===== config.mk =====
export PLATFORM = ihp-sg13g2
export DESIGN_NAME = regfile_wb_arbiter
export DESIGN_NICKNAME = d
export VERILOG_FILES = /design/src/rtl/regfile_wb_arbiter.sv
export SDC_FILE = /design/constraint.sdc
export NUM_CORES = 1
export LEC_CHECK = 0
export ABC_AREA = 1
export BUFFER_PORTS_ARGS = -buffer_cell sg13g2_buf_2
export CORE_UTILIZATION = 56
export CTS_CLUSTER_DIAMETER = 60
export DETAILED_ROUTE_END_ITERATION = 8
export GPL_TIMING_DRIVEN = 0
export HOLD_SLACK_MARGIN = 0.02
export PLACE_DENSITY = 0.8
export RECOVER_POWER = 100
export SYNTH_ARGS = -nofsm -noshare
export SYNTH_HDL_FRONTEND = slang
export SYNTH_SLANG_ARGS = --single-unit

===== constraint.sdc =====
create_clock -name clk -period 4.55 [get_ports clk]
set_clock_uncertainty 0.1 [all_clocks]
set_input_delay 1.365 -clock clk [delete_from_list [all_inputs] [get_ports clk]]
set_output_delay 1.365 -clock clk [all_outputs]
set_load 0.05 [all_outputs]

===== src/rtl/regfile_wb_arbiter.sv =====
// Register-file write-back arbiter: merges the ALU and load result streams into
// the single write port, loads first, with a starvation escape for the ALU.

module regfile_wb_fifo #(
  parameter int DEPTH = 2,
  parameter int AW    = $clog2(DEPTH)
) (
  input  logic        clk,
  input  logic        rst,
  input  logic        push,
  input  logic [4:0]  push_rd,
  input  logic [31:0] push_data,
  input  logic        pop,
  output logic [4:0]  head_rd,
  output logic [31:0] head_data,
  output logic        full,
  output logic        empty,
  input  logic [4:0]  query_addr,
  output logic        hit
);
  logic [DEPTH-1:0][4:0]  mem_rd;
  logic [DEPTH-1:0][31:0] mem_data;
  logic [AW-1:0]          wptr, rptr, idx;
  logic [AW:0]            count;

  assign full      = (count == (AW+1)'(DEPTH));
  assign empty     = (count == '0);
  assign head_rd   = mem_rd[rptr];
  assign head_data = mem_data[rptr];

  always_ff @(posedge clk) begin
    if (!rst) begin
      wptr  <= '0;
      rptr  <= '0;
      count <= '0;
    end else begin
      if (push) begin
        mem_rd[wptr]   <= push_rd;
        mem_data[wptr] <= push_data;
        wptr           <= wptr + 1'b1;
      end
      if (pop) rptr <= rptr + 1'b1;
      case ({push, pop})
        2'b10:   count <= count + 1'b1;
        2'b01:   count <= count - 1'b1;
        default: count <= count;
      endcase
    end
  end

  // Only occupied slots (counted from the read pointer) can match.
  always_comb begin
    hit = 1'b0;
    idx = '0;
    for (int i = 0; i < DEPTH; i++) begin
      idx = rptr + AW'(i);
      if ((AW+1)'(i) < count && mem_rd[idx] == query_addr) hit = 1'b1;
    end
  end
endmodule

module regfile_wb_arbiter #(
  parameter int DEPTH        = 2,
  parameter int STARVE_LIMIT = 4
) (
  input  logic        clk,
  input  logic        rst,
  input  logic        alu_valid,
  input  logic [4:0]  alu_rd,
  input  logic [31:0] alu_data,
  output logic        alu_ready,
  input  logic        ld_valid,
  input  logic [4:0]  ld_rd,
  input  logic [31:0] ld_data,
  output logic        ld_ready,
  input  logic [4:0]  busy_addr,
  output logic        busy,
  output logic [4:0]  writereg_addr,
  output logic [31:0] writedata,
  output logic        regwrite
);
  localparam int SW = $clog2(STARVE_LIMIT + 1);
  localparam int NSRC = 2;  // 0 = ALU, 1 = load

  logic [NSRC-1:0]       in_valid, ready, push, pop, full, empty, hit;
  logic [NSRC-1:0][4:0]  in_rd, head_rd;
  logic [NSRC-1:0][31:0] in_data, head_data;
  logic [SW-1:0]         starve_cnt;
  logic                  force_alu;

  assign in_valid = {ld_valid, alu_valid};
  assign in_rd    = {ld_rd, alu_rd};
  assign in_data  = {ld_data, alu_data};

  generate
    for (genvar s = 0; s < NSRC; s++) begin : g_src
      assign ready[s] = rst && !full[s];
      // rd==0 consumes the handshake but never occupies a slot
      assign push[s]  = in_valid[s] && ready[s] && (in_rd[s] != 5'd0);
      regfile_wb_fifo #(.DEPTH(DEPTH)) u_fifo (
        .clk        (clk),
        .rst        (rst),
        .push       (push[s]),
        .push_rd    (in_rd[s]),
        .push_data  (in_data[s]),
        .pop        (pop[s]),
        .head_rd    (head_rd[s]),
        .head_data  (head_data[s]),
        .full       (full[s]),
        .empty      (empty[s]),
        .query_addr (busy_addr),
        .hit        (hit[s])
      );
    end
  endgenerate

  assign alu_ready = ready[0];
  assign ld_ready  = ready[1];

  assign force_alu = (starve_cnt == SW'(STARVE_LIMIT));
  assign pop[1]    = rst && !empty[1] && (empty[0] || !force_alu);
  assign pop[0]    = rst && !empty[0] && (empty[1] || force_alu);

  always_ff @(posedge clk) begin
    if (!rst) begin
      starve_cnt    <= '0;
      regwrite      <= 1'b0;
      writereg_addr <= '0;
      writedata     <= '0;
    end else begin
      if (empty[0] || pop[0])        starve_cnt <= '0;
      else if (pop[1] && !force_alu) starve_cnt <= starve_cnt + 1'b1;
      regwrite <= |pop;
      if (|pop) begin
        writereg_addr <= pop[1] ? head_rd[1]   : head_rd[0];
        writedata     <= pop[1] ? head_data[1] : head_data[0];
      end
    end
  end

  assign busy = (busy_addr != 5'd0) &&
                ((|hit) || (regwrite && writereg_addr == busy_addr));
endmodule


# Word level (Yosys, flattened, before mapping)
# Index checks and enable logic that the tools add are counted.
# W data, S select, Z words.
# word_totals
ff_bits	197
out_inout_bits	41
elab_cells	124
# op_classes
add_sub_neg	9
n_lt_le_gt_ge	12
eq_ne	12
muxes	32
n_bitwise	1
n_reduce_logical	40
# op_table
op	count
$mux W32	7
$bwmux W64	2
$demux W32 S1	2
$mux W5	11
$eq A5 B5 Y1	5
$bwmux W10	2
$logic_and A1 B1 Y1	19
$reduce_bool A5 Y1	3
$lt A1 B2 Y1 const B	6
$demux W5 S1	2
$eq A2 B2 Y1 const B	4
$lt A1 B2 Y1 const A	4
$pmux W2 S2	2
$reduce_or A2 Y1	3
$logic_not A1 Y1	5
$add A1 B1 Y1 const B	4
$add A2 B1 Y2 const B	2
$eq A2 B1 Y1 const B	2
$logic_not A2 Y1	2
$logic_or A1 B1 Y1	4
$mux W1	4
$reduce_and A2 Y1	2
$reduce_bool A2 Y1	2
$sub A2 B1 Y2 const B	2
other kinds (4)	5

# Depth between registers and ports, before layout
# logic_depth
word_depth	9
depth_mapped	11
mapped_depth_nobuf	11

# Modules after synthesis
# A second synthesis with hierarchy kept.
# unflattened
cells_unflattened	1159
hier_area_um2	18236.5
# by_module_without_submodules
mod	n_inst	cells_each	area_per_inst_um2	seq_area_each_um2
regfile_wb_fifo at g_src[1].u_fifo	1	408	6872.9	3821.1
regfile_wb_fifo at g_src[0].u_fifo	1	408	6860.2	3821.1
regfile_wb_arbiter	1	343	4503.3	2008.5

# Least setup slack after synthesis
# No wires, ideal clock.
# synth_path
path_kind	input to output
from	input busy_addr[2]
to	output busy
arrival_time_ns	2.191
t_required_ns	3.085
path_slack_ns	0.894
path_stages	8
n_path_buf	1
cell_sequence	buf_1 > inv_1 > nor2_1 > nor3_1 > nand3_1 > nand2_1 > nor2b_1 > a21oi_1
# synth_via
elab_chain_cells	7
elab_cells_between_ends	18
# synth_rtl
element	line_no	text
start, declared	76	input logic [4:0] busy_addr,
$eq A5 B5 Y1	57	if ((AW+1)'(i) < count && mem_rd[idx] == query_addr) hit = 1'b1;
$logic_and A1 B1 Y1	57	
$mux W1 (2 in series)	57	
$reduce_or A2 Y1	142	((|hit) || (regwrite && writereg_addr == busy_addr));
$logic_or A1 B1 Y1	142	
$logic_and A1 B1 Y1 (*)	141	assign busy = (busy_addr != 5'd0) &&
end, declared	77	output logic busy,
# Mark *: on every way between the ends. The rest lies on a longest branch, timed or not.

# Worst setup path after layout
# layout_path
from	input busy_addr[3]
to	output busy
# The elaborated chain is that of the path after synthesis.

==> results.md <==
- Outcome: finished, violations left
- Failing checks: fanout limit
- Worst Hold Depth: 2
- Detail Route Antenna Nets: 0
- Vias: 8097
- CTS tree: done
- Peak VDD IR: 4720 uV
- Die Width: 211 um
- First-pass GRT wire length: 57100 um
- N_diodes: 0
- Combinational fraction of design power: 22.7%
- Tap Count: 0
- Clock Sinks: 197
- Reg2reg end: g_src[1].u_fifo.mem_data[49]$_DFFE_PP_
- Seq pwr share: 53.3%
- Tot GR Track Use: 11.1%
- Post-synth cell types: 28
- Share of layout cells above drive strength 1: 10.4%
- Worst slew pin tran: 317 ps
- Initial drt markers: 389
- Synth area leaders: dfrbpq_1 (56%), nand2_1 (9.4%), o21ai_1 (8.6%)
- Max frequency: 265 MHz
- Hold Startpoint: g_src[1].u_fifo.mem_data[5]$_DFFE_PP_
- Initial antenna violation count: 0
- Core box area: 30500 um^2
- Count of final hold-check violations: 0
- Post-synthesis cell count: 1042
- Most frequent cell after synthesis: nand2_1
- Xor/xnor cell area share of the yosys netlist: 1.34%
- Num ports: 124
- GR Overflow Total: 0
- Rows: 46
- Max-fanout violation count: 1
- Largest net degree at the start of global routing: 17
- Gpl congestion: 0.520
- Startpoint Class: input port
- Post-CTS sizing: 0
- PwrDens: 306 nW/um^2
- Post-Syn Area: 17300 um^2
- CP required: 3080 ps
- Sw frac: 25.3%
- Worst-skew pair later-pin latency: 370 ps
- Syn. warnings: 1
- Primary FF master, synth: dfrbpq_1
- WS Path Type: input port to output port
- Area of the multi-input gates: 6210 um^2
- HP Class: flip-flop to flip-flop
- First-pass DRT Iterations: 5
- Final slew viol count: 0
- Total routed wirelength: 37200 um
- Area grow syn2layout: 23.6%
- Post-synthesis mux area share: 3.35%
- Syn avg cell area: 16.6 um^2
- Sum Neg Setup Slack: 0 ps
- Leakage: 0.689 uW
- Port Buffers: 120
- Worst Hold End: g_src[1].u_fifo.mem_data[5]$_DFFE_PP_
- Reg2Reg Depth: 11
- Vias in the first global route: 8261
- CTS max path bufs: 3
- Placed cells: 1420
- Cts hold-fix bufs: 0
- Fillcell total: 1518
- Placed wire-length estimate: 28800 um
- Final setup viols: 0
- Fraction of the mapped netlist area in compound gates: 15.5%
- Net Switching: 1660 uW
- Int Pwr: 4900 uW
- DR WL Metal4: 1090 um
- Area leader, netlist: dfrbpq_1
- Pre-CTS setup slack: 837 ps
- DR WL Metal3: 16200 um
- Register-to-register setup slack: 2590 ps
- H-tree levels: 5
- Finished Layout Cells: 1474
- Layout net count: 1554
- Fin util: 70.1%
- Minimum clock period: 3780 ps
- Maxcap violations: 0
- Critical Path AT: 2310 ps
- Root buffer cell: buf_8
- Avg WL per Cell: 25.3 um
- Die area: 44500 um^2
- FF/Latch Area: 9650 um^2
- Initial cell density of the core: 56.8%
- Worst r2r src: g_src[1].u_fifo.count[0]$_SDFFE_PN0P_
- Post-synthesis simple-gate area fraction: 15.8%
- Yosys top cell area share: 55.7%
- Rel. slew slack: 87.3%
- Register clock-pin slew on the reported worst setup and hold paths: 30 ps
- Register area share after synthesis: 55.7%
- Total power draw: 6560 uW
- RSZ-0062 raised after global routing: false
- Die Y: 211 um
- Kind of end point of the critical path: output port
- Post-route clock period utilization: 83.1%
- # DRC: 0
- Total CTS buffers: 49
- Post-synthesis register bit count: 197
- Final WS setup: 770 ps
- Worst Path Max Fanout: 6
- Drt via density: 5.49
- Setup repair bufs after CTS: 0
- Clock share of power: 24.0%
- Top post-synthesis cells by count: nand2_1 (225), dfrbpq_1 (197), o21ai_1 (164), inv_1 (95), a21oi_1 (77)
- Largest family of logic cells by synthesized area: simple AND/OR/NAND/NOR gates
- Metal2 wire length: 19900 um
power by group through the flow:
stage	logic (uW)	clock network, uW	registers, uW
2_1_floorplan	984	0	3590
3_3_place_gp	1450	0	3480
3_5_place_dp	1540	0	3510
4_1_cts	1560	1580	3500
5_1_grt	1650	1650	3540
6_report	1490	1570	3500
worst max-delay path by stage:
| stage | from | to | slack (ps) | depth (start not counted) |
|---|---|---|---|---|
| detailed placement | busy_addr[3] | busy | 840 | 9 |
| global placement | busy_addr[2] | busy | 810 | 9 |
| floorplan | busy_addr[2] | busy | 890 | 8 |
| finish | busy_addr[3] | busy | 770 | 9 |
| CTS | busy_addr[3] | busy | 830 | 9 |
| global route | busy_addr[2] | busy | 650 | 9 |
stage by stage:
stage | area [um^2] | hold WS (ps)
global route | 21400 | 200
CTS | 21800 | 188
detailed placement | 20300 | 180
floorplan | 18800 | 156
finish | 21400 | 187
global placement | 19900 | 173
area by class of cell:
| type | instances | share of cell area (%) |
|---|---|---|
| Sequential cell | 197 | 45.0 |
| Multi-Input combinational cell | 683 | 29.0 |
| Clock buffer | 49 | 7.02 |
| Timing Repair Buffer | 182 | 6.83 |
| Tie cell | 197 | 6.67 |
| Buffer | 62 | 2.73 |
| Inverter | 99 | 2.60 |
| Clock inverter | 5 | 0.127 |
critical path: stages:
cell and delay [ps]:
buf_1 140, inv_1 150, xnor2_1 120, nor2_1 60, nand2_1 60, nor2_1 70, nor2_1 50, a21oi_1 80
buf_1 220
routing by layer:
metal	part of all wire, %	up-vias	GRT usage (%)
Metal1	-	4247	-
Metal2	53	3676	28.5
Metal3	44	172	17.1
Metal4	2.9	2	0.189
Metal5	0.0054	-	0
cells by family (layout without fill, tap and decap cells):
logic type,count (synthesis),count (layout)
AND/OR/NAND/NOR,349,349
AO/OA/AOI/OAI,286,286
flip-flops,197,197
buffers and inverters,161,397
multiplexers,32,32
XOR/XNOR,16,16
other,1,197
layout by cell type (no fill, tap or decap), drive strengths merged:
cell         count
buf            289
nand2          230
dfrbpq         197
tiehi          197
o21ai          164
inv            104
a21oi           81
nor2b           40
a22oi           39
nand2b          36
mux2            32
nor2            24
xnor2           14
nand3           13
nor3             5
dlygate4sd2      4
xor2             2
a221oi           1
and2             1
a21o             1
registers in the layout, summed over array words and instances, names as in the netlist:
name,cells
g_src.u_fifo.mem_data,128
writedata,32
g_src.u_fifo.mem_rd,20
writereg_addr,5
g_src.u_fifo.count,4
starve_cnt,3
g_src.u_fifo.rptr,2
g_src.u_fifo.wptr,2
regwrite,1
Power figures use the tool's default switching activity.
